File: src/rtl/alarm_ring_sequencer_if.sv
// Signal bundle between the alarm ring sequencer and its time source, buttons and alarm pin.
// The master side drives time, load and button inputs; the slave side is the sequencer.
interface alarm_ring_sequencer_if;
    logic       sec_tick;
    logic [4:0] cur_hours;
    logic [5:0] cur_minutes;
    logic [4:0] set_hours;
    logic [5:0] set_minutes;
    logic       set_load;
    logic       arm_en;
    logic       snooze_btn;
    logic       stop_btn;
    logic       alarm_out;
    logic       ringing;
    logic       snoozing;
    logic [2:0] snooze_cnt;
    logic       set_err;
    logic [1:0] state_dbg;

    modport master (
        output sec_tick, cur_hours, cur_minutes, set_hours, set_minutes, set_load,
        output arm_en, snooze_btn, stop_btn,
        input  alarm_out, ringing, snoozing, snooze_cnt, set_err, state_dbg
    );

    modport slave (
        input  sec_tick, cur_hours, cur_minutes, set_hours, set_minutes, set_load,
        input  arm_en, snooze_btn, stop_btn,
        output alarm_out, ringing, snoozing, snooze_cnt, set_err, state_dbg
    );
endinterface

File: src/rtl/alarm_ring_sequencer.sv
// Alarm ring/snooze/stop sequencer: stores the alarm time, fires on the match edge and runs the ring/snooze loop.
// Optional macro ALARM_BEEP_EN turns the steady ring into a 1 s on / 1 s off beep.
module alarm_ring_sequencer #(
    parameter int RING_SECS   = 60,
    parameter int SNOOZE_MINS = 5,
    parameter int MAX_SNOOZE  = 3
) (
    input logic                   clk,
    input logic                   rst,
    alarm_ring_sequencer_if.slave bus
);
    localparam int SNZ_TICKS = SNOOZE_MINS * 60;
    localparam int RT_W      = $clog2(RING_SECS + 1);
    localparam int ST_W      = $clog2(SNZ_TICKS + 1);

    typedef enum logic [1:0] {
        S_IDLE    = 2'd0,
        S_RINGING = 2'd1,
        S_SNOOZE  = 2'd2
    } state_t;

    state_t            state_q, state_d;
    logic [RT_W-1:0]   ring_timer_q, ring_timer_d;
    logic [ST_W-1:0]   snz_timer_q, snz_timer_d;
    logic [2:0]        snooze_cnt_q, snooze_cnt_d;
    logic [4:0]        alarm_h_q, alarm_h_d;
    logic [5:0]        alarm_m_q, alarm_m_d;
    logic              match_q, match_d;
    logic              set_err_q, set_err_d;
    logic              alarm_out_q, alarm_out_d;
    logic              ringing_q, ringing_d;
    logic              snoozing_q, snoozing_d;

    logic match, trigger, load_ok, can_snooze, ring_done;

    always_comb begin
        match      = (bus.cur_hours == alarm_h_q) && (bus.cur_minutes == alarm_m_q);
        trigger    = match && !match_q && bus.arm_en && (state_q == S_IDLE);
        load_ok    = (bus.set_hours < 5'd24) && (bus.set_minutes < 6'd60);
        can_snooze = snooze_cnt_q < 3'(MAX_SNOOZE);
        ring_done  = bus.sec_tick && (ring_timer_q == RT_W'(RING_SECS - 1));

        state_d      = state_q;
        ring_timer_d = ring_timer_q;
        snz_timer_d  = snz_timer_q;
        snooze_cnt_d = snooze_cnt_q;
        match_d      = match;
        set_err_d    = bus.set_load && !load_ok;
        alarm_h_d    = alarm_h_q;
        alarm_m_d    = alarm_m_q;

        // Loads are independent of the sequencer: they never touch state or timers.
        if (bus.set_load && load_ok) begin
            alarm_h_d = bus.set_hours;
            alarm_m_d = bus.set_minutes;
        end

        if (!bus.arm_en) begin
            state_d      = S_IDLE;
            snooze_cnt_d = '0;
        end else begin
            case (state_q)
                S_IDLE: begin
                    if (trigger) begin
                        state_d      = S_RINGING;
                        ring_timer_d = '0;
                        snooze_cnt_d = '0;
                    end
                end
                S_RINGING: begin
                    if (bus.stop_btn) begin
                        state_d      = S_IDLE;
                        snooze_cnt_d = '0;
                    end else if (bus.snooze_btn && can_snooze) begin
                        state_d      = S_SNOOZE;
                        snooze_cnt_d = snooze_cnt_q + 3'd1;
                        snz_timer_d  = ST_W'(SNZ_TICKS);
                    end else if (bus.sec_tick) begin
                        ring_timer_d = ring_timer_q + 1'b1;
                        // Window expired: auto-snooze while snoozes remain, otherwise give up
                        // and keep snooze_cnt visible until the next trigger.
                        if (ring_done) begin
                            if (can_snooze) begin
                                state_d      = S_SNOOZE;
                                snooze_cnt_d = snooze_cnt_q + 3'd1;
                                snz_timer_d  = ST_W'(SNZ_TICKS);
                            end else begin
                                state_d = S_IDLE;
                            end
                        end
                    end
                end
                S_SNOOZE: begin
                    if (bus.stop_btn) begin
                        state_d      = S_IDLE;
                        snooze_cnt_d = '0;
                    end else if (bus.sec_tick) begin
                        snz_timer_d = snz_timer_q - 1'b1;
                        if (snz_timer_q == ST_W'(1)) begin
                            state_d      = S_RINGING;
                            ring_timer_d = '0;
                        end
                    end
                end
                default: begin
                    state_d = S_IDLE;
                end
            endcase
        end

        ringing_d  = (state_d == S_RINGING);
        snoozing_d = (state_d == S_SNOOZE);
`ifdef ALARM_BEEP_EN
        if (state_d != S_RINGING) begin
            alarm_out_d = 1'b0;
        end else if (state_q != S_RINGING) begin
            alarm_out_d = 1'b1;
        end else if (bus.sec_tick) begin
            alarm_out_d = !alarm_out_q;
        end else begin
            alarm_out_d = alarm_out_q;
        end
`else
        alarm_out_d = (state_d == S_RINGING);
`endif
    end

    always_ff @(posedge clk) begin
        if (rst) begin
            state_q      <= S_IDLE;
            ring_timer_q <= '0;
            snz_timer_q  <= '0;
            snooze_cnt_q <= '0;
            alarm_h_q    <= '0;
            alarm_m_q    <= '0;
            match_q      <= 1'b0;
            set_err_q    <= 1'b0;
            alarm_out_q  <= 1'b0;
            ringing_q    <= 1'b0;
            snoozing_q   <= 1'b0;
        end else begin
            state_q      <= state_d;
            ring_timer_q <= ring_timer_d;
            snz_timer_q  <= snz_timer_d;
            snooze_cnt_q <= snooze_cnt_d;
            alarm_h_q    <= alarm_h_d;
            alarm_m_q    <= alarm_m_d;
            match_q      <= match_d;
            set_err_q    <= set_err_d;
            alarm_out_q  <= alarm_out_d;
            ringing_q    <= ringing_d;
            snoozing_q   <= snoozing_d;
        end
    end

    assign bus.alarm_out  = alarm_out_q;
    assign bus.ringing    = ringing_q;
    assign bus.snoozing   = snoozing_q;
    assign bus.snooze_cnt = snooze_cnt_q;
    assign bus.set_err    = set_err_q;
    assign bus.state_dbg  = state_q;
endmodule
File: src/flat_wrapper.sv
// flat-port wrapper written by rule: the top's interface ports become plain ports
module alarm_ring_sequencer_flat 
#(
    parameter int RING_SECS   = 60,
    parameter int SNOOZE_MINS = 5,
    parameter int MAX_SNOOZE  = 3
)
  (clk, rst, bus_sec_tick, bus_cur_hours, bus_cur_minutes, bus_set_hours, bus_set_minutes, bus_set_load, bus_arm_en, bus_snooze_btn, bus_stop_btn, bus_alarm_out, bus_ringing, bus_snoozing, bus_snooze_cnt, bus_set_err, bus_state_dbg);
  alarm_ring_sequencer_if bus_i ();
  input logic clk;
  input logic rst;
  input wire logic [$bits(bus_i.sec_tick)-1:0] bus_sec_tick;
  input wire logic [$bits(bus_i.cur_hours)-1:0] bus_cur_hours;
  input wire logic [$bits(bus_i.cur_minutes)-1:0] bus_cur_minutes;
  input wire logic [$bits(bus_i.set_hours)-1:0] bus_set_hours;
  input wire logic [$bits(bus_i.set_minutes)-1:0] bus_set_minutes;
  input wire logic [$bits(bus_i.set_load)-1:0] bus_set_load;
  input wire logic [$bits(bus_i.arm_en)-1:0] bus_arm_en;
  input wire logic [$bits(bus_i.snooze_btn)-1:0] bus_snooze_btn;
  input wire logic [$bits(bus_i.stop_btn)-1:0] bus_stop_btn;
  output wire logic [$bits(bus_i.alarm_out)-1:0] bus_alarm_out;
  output wire logic [$bits(bus_i.ringing)-1:0] bus_ringing;
  output wire logic [$bits(bus_i.snoozing)-1:0] bus_snoozing;
  output wire logic [$bits(bus_i.snooze_cnt)-1:0] bus_snooze_cnt;
  output wire logic [$bits(bus_i.set_err)-1:0] bus_set_err;
  output wire logic [$bits(bus_i.state_dbg)-1:0] bus_state_dbg;
  assign bus_i.sec_tick = bus_sec_tick;
  assign bus_i.cur_hours = bus_cur_hours;
  assign bus_i.cur_minutes = bus_cur_minutes;
  assign bus_i.set_hours = bus_set_hours;
  assign bus_i.set_minutes = bus_set_minutes;
  assign bus_i.set_load = bus_set_load;
  assign bus_i.arm_en = bus_arm_en;
  assign bus_i.snooze_btn = bus_snooze_btn;
  assign bus_i.stop_btn = bus_stop_btn;
  assign bus_alarm_out = bus_i.alarm_out;
  assign bus_ringing = bus_i.ringing;
  assign bus_snoozing = bus_i.snoozing;
  assign bus_snooze_cnt = bus_i.snooze_cnt;
  assign bus_set_err = bus_i.set_err;
  assign bus_state_dbg = bus_i.state_dbg;
  alarm_ring_sequencer #(.RING_SECS(RING_SECS), .SNOOZE_MINS(SNOOZE_MINS), .MAX_SNOOZE(MAX_SNOOZE)) u_core (.clk(clk), .rst(rst), .bus(bus_i));
endmodule
File: config.mk
export PLATFORM = asap7
export DESIGN_NAME = alarm_ring_sequencer_flat
export DESIGN_NICKNAME = d
export VERILOG_FILES = /design/src/rtl/alarm_ring_sequencer_if.sv /design/src/rtl/alarm_ring_sequencer.sv /design/src/flat_wrapper.sv
export SDC_FILE = /design/constraint.sdc
export NUM_CORES = 1
export LEC_CHECK = 0
export BUFFER_PORTS_ARGS = -buffer_cell BUFx3_ASAP7_75t_R
export CAP_MARGIN = 10
export CORE_UTILIZATION = 60
export CORNER = WC
export CTS_BUF_LIST = BUFx16f_ASAP7_75t_R
export CTS_CLUSTER_DIAMETER = 10
export CTS_CLUSTER_SIZE = 16
export DETAILED_ROUTE_END_ITERATION = 8
export GPL_TIMING_DRIVEN = 0
export PLACE_DENSITY_LB_ADDON = 0.12
export SYNTH_ARGS = -nofsm -noshare
export SYNTH_HDL_FRONTEND = slang
export SYNTH_SLANG_ARGS = --single-unit
export TNS_END_PERCENT = 100
File: constraint.sdc
# times in ps, capacitances in fF
create_clock -name clk -period 589 [get_ports clk]
set_input_delay 58.9 -clock clk [delete_from_list [all_inputs] [get_ports clk]]
set_output_delay 58.9 -clock clk [all_outputs]
set_load 1 [all_outputs]
==> results.cfg, run 1 <==
[power]
switching_share_pct = 21.4
p_comb_share_pct = 13.2
power.net_switching_uw = 33.4
power.share.sequential_pct = 36.2
p_int_uw = 122
power_leakage_nw = 546
ir_worst_vdd_mv = 2.16
total_power_uw = 156
pwr-share-clk_pct = 50.6
power.density_nw_per_um2 = 3920

[drt]
wl_m2_microns = 218
wire_per_inst_microns = 1.78
via_count = 2441
routed-wl-m3_microns = 328
m4RoutedLength_microns = 58
wirelength_microns = 627
drc_errors = 0
dr.pass1.iters = 3
drt.antenna.violating_nets = 0
first_iter_violations = 51
vias_per_cell = 6.93

[critical_path]
critPathMaxStageDelay_ps = 98
crit_chain = XNOR2x1 -> OR5x1 -> OA31x2 -> OR4x1 -> OA211x2 -> BUFx6f
reg2regPathDepth = 6
crit_path_end_kind = flip-flop
crit_type = reg2reg
ff2ff_setup_slack_ps = 171
cp_slowest_cell = DFFHQNx1
critPathRequiredTime_ps = 639
r2r_end = u_core.ring_timer_q[0]
path_delay_family = simple AND/OR/NAND/NOR gates
worstPathArrival_ps = 468
start_kind = flip-flop
worst-path-buf-inv = 1
r2r_start = u_core.alarm_m_q[0]
critPathMaxFanout = 5

[job]
maxCapViolations = 0

[timing]
setup_viol = 0
rsz0062_at_grt = false
post-route-min-period_ps = 418
max_slew_margin_pct = 67.7
maxSlewViolCount = 0
period_share_pct = 71.0
fmax_mhz = 2390
hold_viol_final = 0
fin_worst_skew_ps = 3.71
worst_pin_slew_ps = 103
setup_tns_ps = 0

[yosys]
yosys.area.top_type = DFFHQNx1
ys_warn_count = 1
synth_area_leaders = DFFHQNx1 29%, OA211x2 7.4%, NAND2x1 6.4%
synth_seq_cells = 33
synth_top_area_share_pct = 29.2
synth_cells = 254
syn_area_per_cell_sq_um = 0.130
synth_area_sq_um = 33.0
ys_seq_area_share_pct = 29.2
synth_cell_types = 33
synth_fp_nets = 283

[hold_path]
hp-start = bus_set_load
hp-class = in2reg
holdPathStages = 3
hold_end = u_core.bus.set_err

[clocking]
post_cts_resized = 0
htreeDepth = 2
cts_setup_buffers = 0
cts_tree = built
clock-sinks = 33
clock_latency_ps = 56
cts_hold_buf = 0
clk_pin_slew_ps = 15
root_buffer = BUFx16f
cts-buffers-inserted = 5
clock_tree.buffer_depth = 2

[global_route]
grt_usage_pct = 9.19
grt_max_degree = 12
first_global_vias = 2355
grt_pass1_wl_mm = 1.03
grt_overflow = 0

[floorplanning]
rows = 27
die_width_microns = 9.42
dieArea_sq_um = 88.6
io_pins = 38
core_area_sq_um = 53.5
initial_utilization_pct = 61.6
fp.dieH_microns = 9.42

[place]
io_buffers = 36
place_congestion = 0.556
hpwlAfterDp_microns = 473

[layout]
syn_to_final_growth_pct = 20.5
nets = 326
layout-drive-gt1-share_pct = 46.6
n_antenna_cell = 0

[run_status]
outcome = finished, final reports clean
flip-flops by register name, summed over array words and instances (netlist names):
signal                 count
u_core.bus.snoozing        1
u_core.bus.snooze_cnt      3
u_core.snz_timer_q         9
u_core.ring_timer_q        6
u_core.alarm_h_q           5
u_core.bus.alarm_out       1
u_core.alarm_m_q           6
u_core.match_q             1
u_core.bus.set_err         1
metal layers:
layer	track usage (%)	vias up	part of all wire, %
M7	0	-	0
M6	0	0	0
M5	2.78	0	3.5
M4	3.31	27	9.3
M3	19.8	159	52
M2	18.5	1279	35
M1	-	976	-
through the flow:
stage | setup slack [ps] | hold slack, ps | instance area (sq um) | instances | util [%]
6_report | 171 | 35.8 | 39.8 | 352 | 74.3
5_1_grt | 165 | 37.8 | 39.8 | 352 | 74.3
4_1_cts | 172 | 35.3 | 39.8 | 352 | 74.3
3_5_place_dp | 175 | 91.6 | 37.7 | 344 | 70.5
3_3_place_gp | 175 | 92.0 | 37.7 | 344 | 70.5
2_1_floorplan | 190 | 66.1 | 33.0 | 254 | -
synthesized netlist by cell type:
cell type and number:
BUFx2 23, AO21x1 9, NOR2x1 7, BUFx6f 3, OA211x2 21, INVx1 19, AND4x1 9, AND2x2 9
XNOR2x1 8, DFFHQNx1 33, OAI21x1 2, BUFx3 2, OR4x1 2, AND3x1 15, OA21x2 11, XNOR2x2 2
AND5x1 4, OA33x2 1, AOI21x1 4, AOI211x1 3, OR3x1 4, XOR2x2 12, OA31x2 4, OR5x1 4
AO31x2 3, AO22x1 1, OA221x2 1, INVx3 2, AO32x1 7, AND4x2 1, NAND3x1 3, NAND2x1 24
NOR3x1 1
worst max-delay path by stage:
stage / start / endpoint / slack, ps / cells past startpoint
6_report: u_core.alarm_m_q[0] / u_core.ring_timer_q[0] / 171 / 6
5_1_grt: u_core.alarm_m_q[0] / u_core.ring_timer_q[0] / 165 / 6
4_1_cts: u_core.alarm_m_q[0] / u_core.ring_timer_q[0] / 172 / 6
3_5_place_dp: u_core.alarm_m_q[0] / u_core.ring_timer_q[0] / 175 / 6
3_3_place_gp: u_core.alarm_m_q[0] / u_core.ring_timer_q[0] / 175 / 6
2_1_floorplan: u_core.alarm_m_q[0] / u_core.ring_timer_q[0] / 190 / 6
final cells by class:
class	instances	area (sq um)
plain buffers	28	2.29
clock buffers	6	1.92
clock inverters	2	0.117
fillers	282	13.8
inverters	21	0.977
multi-input cells	172	20.1
flip-flops and latches	33	9.62
well taps	54	1.57
repair buffers	36	3.15
logic make-up (layout without fill, tap and decap cells):
family                 after synthesis  after routing  synth area share (%)
buffers and inverters               49             93                  9.90
flip-flops                          33             33                  29.2
AND/OR/NAND/NOR                     83             83                  24.2
AO/OA/AOI/OAI                       67             67                  25.7
XOR/XNOR                            22             22                  11.0
tightest hold or removal path, stage by stage:
cell     delay, ps
BUFx3           23
NAND2x1         14
NOR2x1          12
layout by cell type, fill, tap and decap left out, types with 6 or more instances in the layout:
| cell | synthesis | final |
|---|---|---|
| OA21x2 | 11 | 11 |
| DFFHQNx1 | 33 | 33 |
| XOR2x2 | 12 | 12 |
| INVx1 | 19 | 19 |
| AO32x1 | 7 | 7 |
| AND3x1 | 15 | 15 |
| NAND2x1 | 24 | 24 |
| BUFx16f | 0 | 6 |
| AO21x1 | 9 | 9 |
| OA211x2 | 21 | 21 |
| NOR2x1 | 7 | 7 |
| AND2x2 | 9 | 9 |
| AND4x1 | 9 | 9 |
| XNOR2x1 | 8 | 8 |
| BUFx2 | 23 | 23 |
| BUFx3 | 2 | 38 |
power by group through the flow:
stage / clock network, mW / logic (mW) / registers [mW]
2_1_floorplan: 0 / 0.0146 / 0.0575
3_3_place_gp: 0 / 0.0203 / 0.0576
3_5_place_dp: 0 / 0.0205 / 0.0576
4_1_cts: 0.0792 / 0.0206 / 0.0564
5_1_grt: 0.0809 / 0.0215 / 0.0565
6_report: 0.0789 / 0.0206 / 0.0564
Power figures use the tool's default switching activity.
==> inputs of run 2 (changes only) <==
Settings changed: ABC_AREA from default to 1, CORE_UTILIZATION 60 to 58.
Clock period 589 ps to 440 ps, I/O delays scaled along.
==> run 2 against run 1 <==
  * Sequential share of layout area is 0.60 points lower
  * Sequential power increased by 33%
  * Critical path depth increased by 3
  * Utilization is 0.30 points lower
  * Fmax is 0.92% lower
  * Critical endpoint is now u_core.snz_timer_q[4]
==> results.cfg, run 2 <==
[run_status]
outcome = finished, final reports clean

[clocking]
clock-sinks = 33
htreeDepth = 2
cts_tree = built
clk_pin_slew_ps = 14
post_cts_resized = 0
clock_tree.buffer_depth = 2
root_buffer = BUFx16f
clock_latency_ps = 55
cts-buffers-inserted = 5

[floorplanning]
core_area_sq_um = 55.1
dieArea_sq_um = 92.7
die_width_microns = 9.63
initial_utilization_pct = 61.3
rows = 27
io_pins = 38
fp.dieH_microns = 9.63

[global_route]
grt_usage_pct = 8.43
grt_max_degree = 11
grt_pass1_wl_microns = 978
first_global_vias = 2337
grt_overflow = 0

[drt]
wl_m2_microns = 215
drc_errors = 0
top_layer = M5
routed-wl-m3_microns = 294
drt.antenna.violating_nets = 0
first_iter_violations = 17
vias_per_cell = 6.51
wirelength_microns = 586
via_count = 2435
wire_per_inst_microns = 1.57
m4RoutedLength_microns = 51
dr.pass1.iters = 2

[layout]
fin_area_sq_um = 40.8
seq_area_sq_um = 9.62
multi_input_area_sq_um = 21.6
layout_common_cells = 42 x BUFx3, 34 x AOI21x1, 33 x DFFHQNx1
nets = 348
reg.largest.list = u_core.snz_timer_q x9, u_core.alarm_m_q x6, u_core.ring_timer_q x6
largest_reg_flops = 9
syn_to_final_growth_pct = 20.7
fillCellCount = 298
layout_commonest_cell = BUFx3
layout-drive-gt1-share_pct = 37.2
n_antenna_cell = 0
regMostFlops = u_core.snz_timer_q

[yosys]
syn_area_per_cell_sq_um = 0.125
synth_cells = 271
synth_common_cells = 34 x AOI21x1, 33 x DFFHQNx1, 32 x INVx1
yosysMostFrequentCell = AOI21x1
synth_area_leaders = DFFHQNx1 28%, AOI21x1 12%, OAI21x1 7.6%
ys_seq_area_share_pct = 28.5
synth_ff_type = DFFHQNx1
synth_fp_nets = 300
yosys.area.top_type = DFFHQNx1
synth_seq_cells = 33
synth_top_area_share_pct = 28.5
ys_warn_count = 1
synth_cell_types = 26
synth_area_sq_um = 33.8
synthArstFlopShare_pct = 0

[timing]
hold_viol_final = 0
fin_worst_skew_ps = 3.40
setup_viol = 0
rsz0062_at_grt = false
worst_pin_slew_ps = 142
max_slew_margin_pct = 55.7
period_share_pct = 95.9
post-route-min-period_ps = 422
maxSlewViolCount = 0
fmax_mhz = 2370
setup_tns_ps = 0

[critical_path]
critPathMaxStageDelay_ps = 102
r2r_end = u_core.snz_timer_q[4]
ff2ff_setup_slack_ps = 18
reg2regPathDepth = 9
crit_type = reg2reg
crit_path_end_kind = flip-flop
critPathMaxFanout = 8
critPathCapture = u_core.snz_timer_q[4]
crit_chain = BUFx3 -> NOR2x1 -> NOR2x2 -> OAI21x1 -> INVx2 -> NAND2x2 -> BUFx3 -> OAI21x1 -> AOI21x1
r2r_start = u_core.bus.snoozing
critPathRequiredTime_ps = 471
crit_start = u_core.bus.snoozing
start_kind = flip-flop
cp_slowest_cell = DFFHQNx1
worstPathArrival_ps = 452

[hold_path]
hp-class = in2reg

[power]
power.density_nw_per_um2 = 4790
ir_worst_vdd_mv = 1.89
power_leakage_nw = 546

[place]
place_congestion = 0.544
dpl_cell_area_sq_um = 38.5
io_buffers = 36
hpwlAfterDp_microns = 459

[job]
maxCapViolations = 0
-- run 2: cell count changes after synthesis, sizes merged, moves of 4 or more --
cell,previous run,this run
INV,21,37
NAND2,24,15
OR5,4,0
OA21,11,15
NAND3,3,12
AND4,10,2
BUF,28,11
AOI21,4,34
AO32,7,0
AND5,4,0
NOR2,7,23
OAI21,2,22
OA211,21,1
OA31,4,0
-- run 2: cells by family after synthesis --
| group | count (synthesis) | synth area share [%] |
|---|---|---|
| simple gates | 83 | 25.6 |
| buf+inv | 48 | 7.64 |
| xor+xnor | 22 | 10.4 |
| flops | 33 | 28.5 |
| compound gates | 85 | 27.8 |
-- run 2: worst min path at each step --
stage / from / end / slack [ps] / cells after the start
final: bus_set_load / u_core.bus.set_err / 21 / 2
after CTS: bus_set_load / u_core.bus.set_err / 20 / 2
after global placement: bus_set_load / u_core.bus.set_err / 77 / 2
after floorplan: bus_set_load / u_core.bus.set_err / 49 / 1
after global routing: bus_set_load / u_core.bus.set_err / 21 / 2
after detailed placement: bus_set_load / u_core.bus.set_err / 79 / 2
-- run 2: worst max-delay path: cells and delay by family, from the launching register on --
kind / cells / cell delay [ps]
DFF: 1 / 102
AOI/OAI and AO/OA: 3 / 73
buffers and inverters: 3 / 111
and+or+nand+nor: 3 / 110
-- run 2: through the flow --
step | total power [mW] | util [%] | instances | hold WS, ps | setup WS, ps
after detailed placement | 0.104 | 69.8 | 361 | 78.7 | 11.3
after global routing | 0.200 | 74.0 | 374 | 21.1 | 7.40
after CTS | 0.196 | 73.1 | 369 | 20.2 | 10.0
after global placement | 0.103 | 69.8 | 361 | 77.0 | 13.7
after floorplan | 0.0965 | - | 271 | 48.9 | 50.0
final | 0.195 | 74.0 | 374 | 21.2 | 18.1
-- run 2: area by class of cell --
cell class | count | share of cell area (%)
clock inverters | 3 | 0.429
well taps | 54 | 3.86
inverters | 37 | 4.29
flip-flops and latches | 33 | 23.6
plain buffers | 11 | 2.04
multi-input cells | 190 | 52.9
clock buffers | 5 | 3.93
repair buffers | 41 | 8.94
-- run 2: routing by layer --
| layer | vias to the layer above | GRT usage [%] |
|---|---|---|
| M1 | 985 | - |
| M2 | 1315 | 17.5 |
| M3 | 111 | 17.1 |
| M4 | 24 | 3.26 |
| M5 | 0 | 3.17 |
| M6 | 0 | 0 |
| M7 | - | 0 |
-- run 2: power by group --
part	switching [mW]	internal, mW	total [mW]
clock	0.0308	0.0625	0.0933
sequential	0.00193	0.0731	0.0751
combinational	0.0123	0.0143	0.0270
total	0.0450	0.150	0.195
-- run 2: what timing repair did --
item,4_1_cts,5_1_grt
hold buffers,0,0
setup endpoints to repair,0,4
setup buffers,0,5
==> inputs of run 3 (changes only) <==
Clock period 440 ps to 430 ps, I/O delays scaled along.
==> run 3 against run 2 <==
  * Final cell count is the same
  * Via count shrank 0.82%
  * Highest routed layer unchanged
  * Non-clock buffer count is the same
  * Die area is the same
  * Register-to-register slack lost 2 ps
  * Sequential share of layout area is essentially flat
  * Sequential cell count is the same
  * Fmax grew 2.0%
  * Worst setup slack lost 1.6 ps
  * Total power grew 2.3%
  * Clock skew grew 0.11 ps
==> results.cfg, run 3 (synthesis gave the netlist of run 2 again) <==
[clocking]
htreeDepth = 2
cts-buffers-inserted = 5
clock_latency_ps = 55
clk_pin_slew_ps = 14
cts_hold_buf = 0
cts_tree = built
clock-sinks = 33
clock_tree.buffer_depth = 2
root_buffer = BUFx16f

[critical_path]
critPathRequiredTime_ps = 461
critPathMaxFanout = 9
crit_type = reg2reg
ff2ff_setup_slack_ps = 17
worstPathArrival_ps = 444
crit_path_end_kind = flip-flop
r2r_start = u_core.bus.snoozing
crit_start = u_core.bus.snoozing
start_kind = flip-flop

[job]
maxCapViolations = 0

[drt]
m4RoutedLength_microns = 49
via_count = 2415
wire_per_inst_microns = 1.56
vias_per_cell = 6.46
drt.antenna.violating_nets = 0
first_iter_violations = 15
dr.pass1.iters = 3
drc_errors = 0
routed-wl-m3_microns = 297
wl_m2_microns = 213
wirelength_microns = 585

[hold_path]
hp-start = bus_set_load
hp-class = in2reg

[global_route]
first_global_vias = 2337
grt_pass1_wl_microns = 978
grt_usage_pct = 8.43
grt_max_degree = 11
grt_overflow = 0

[timing]
worst_pin_slew_ps = 142
fmax_mhz = 2420
setup_tns_ps = 0
period_share_pct = 96.2
max_slew_margin_pct = 55.6
hold_viol_final = 0
rsz0062_at_grt = false
setup_viol = 0
maxSlewViolCount = 0
layout_setup_ws_ps = 16.5
fin_worst_skew_ps = 3.51
post-route-min-period_ps = 413

[floorplanning]
fp.dieH_microns = 9.63
rows = 27
io_pins = 38
initial_utilization_pct = 61.3
core_area_sq_um = 55.1
dieArea_sq_um = 92.7
die_width_microns = 9.63

[power]
power_leakage_nw = 548
power.density_nw_per_um2 = 4900
total_power_uw = 200
ir_worst_vdd_mv = 1.94

[place]
numPlacedInstances = 361
hpwlAfterDp_microns = 459
place_ws_ps = 1.26
place_congestion = 0.544
io_buffers = 36

[layout]
regMostFlops = u_core.snz_timer_q
layout-drive-gt1-share_pct = 37.5
largest_reg_flops = 9
layout_common_cells = 42 x BUFx3, 34 x AOI21x1, 33 x DFFHQNx1
layout_commonest_cell = BUFx3
n_antenna_cell = 0
fin_util_pct = 74.1
nets = 348
reg.largest.list = u_core.snz_timer_q x9, u_core.alarm_m_q x6, u_core.ring_timer_q x6
stdcell_count = 374
syn_to_final_growth_pct = 20.9
fillCellCount = 297

[run_status]
outcome = finished, final reports clean
## run 3: where the power goes
part	leakage, nW	switching [mW]	internal (mW)
clock network	37.5	0.0315	0.0639
registers	86.0	0.00197	0.0748
logic	425	0.0126	0.0146
total	548	0.0461	0.153
## run 3: per-layer routing
metal  part of all wire, %  vias to the layer above  global-route usage, %
M4                     8.4                       23                   3.26
M7                       0                        -                      0
M2                      36                     1301                   17.5
M6                       0                        0                      0
M3                      51                      106                   17.1
M5                     4.1                        0                   3.17
M1                       -                      985                      -
## run 3: timing repair
item,4_1_cts,5_1_grt
gates resized for setup,0,1
setup endpoints to repair,0,7
setup buffers,0,5
## run 3: worst paths after layout
path / end / cells after the start
worst max-delay path: u_core.snz_timer_q[4] / 9
worst min-delay path: u_core.bus.set_err / 2
worst max register to register: u_core.snz_timer_q[4] / 9
worst min register to register: u_core.bus.snooze_cnt[2] / 1
## run 3: metrics by stage
stage	hold WS (ps)	area [sq um]
6_report	20.1	40.8
5_1_grt	20.1	40.8
4_1_cts	19.2	40.3
3_5_place_dp	77.7	38.5
3_3_place_gp	76.0	38.5
2_1_floorplan	47.9	33.8
## run 3: worst max-delay path: stages (launching register included)
cell,delay [ps]
DFFHQNx1,102
INVx4,26
NOR2x2,42
NOR2x2,38
OAI21x1,39
INVx2,23
NAND2x2,40
BUFx3,42
OAI21x1,16
AOI21x1,18
## run 3: layout make-up
| class | count | area [sq um] | share of cell area (%) |
|---|---|---|---|
| plain buffers | 11 | 0.831 | 2.04 |
| clock buffers | 5 | 1.60 | 3.93 |
| clock inverters | 3 | 0.175 | 0.429 |
| inverters | 37 | 1.75 | 4.29 |
| multi-input cells | 190 | 21.6 | 53.0 |
| flip-flops and latches | 33 | 9.62 | 23.6 |
| well taps | 54 | 1.57 | 3.86 |
| repair buffers | 41 | 3.65 | 8.93 |
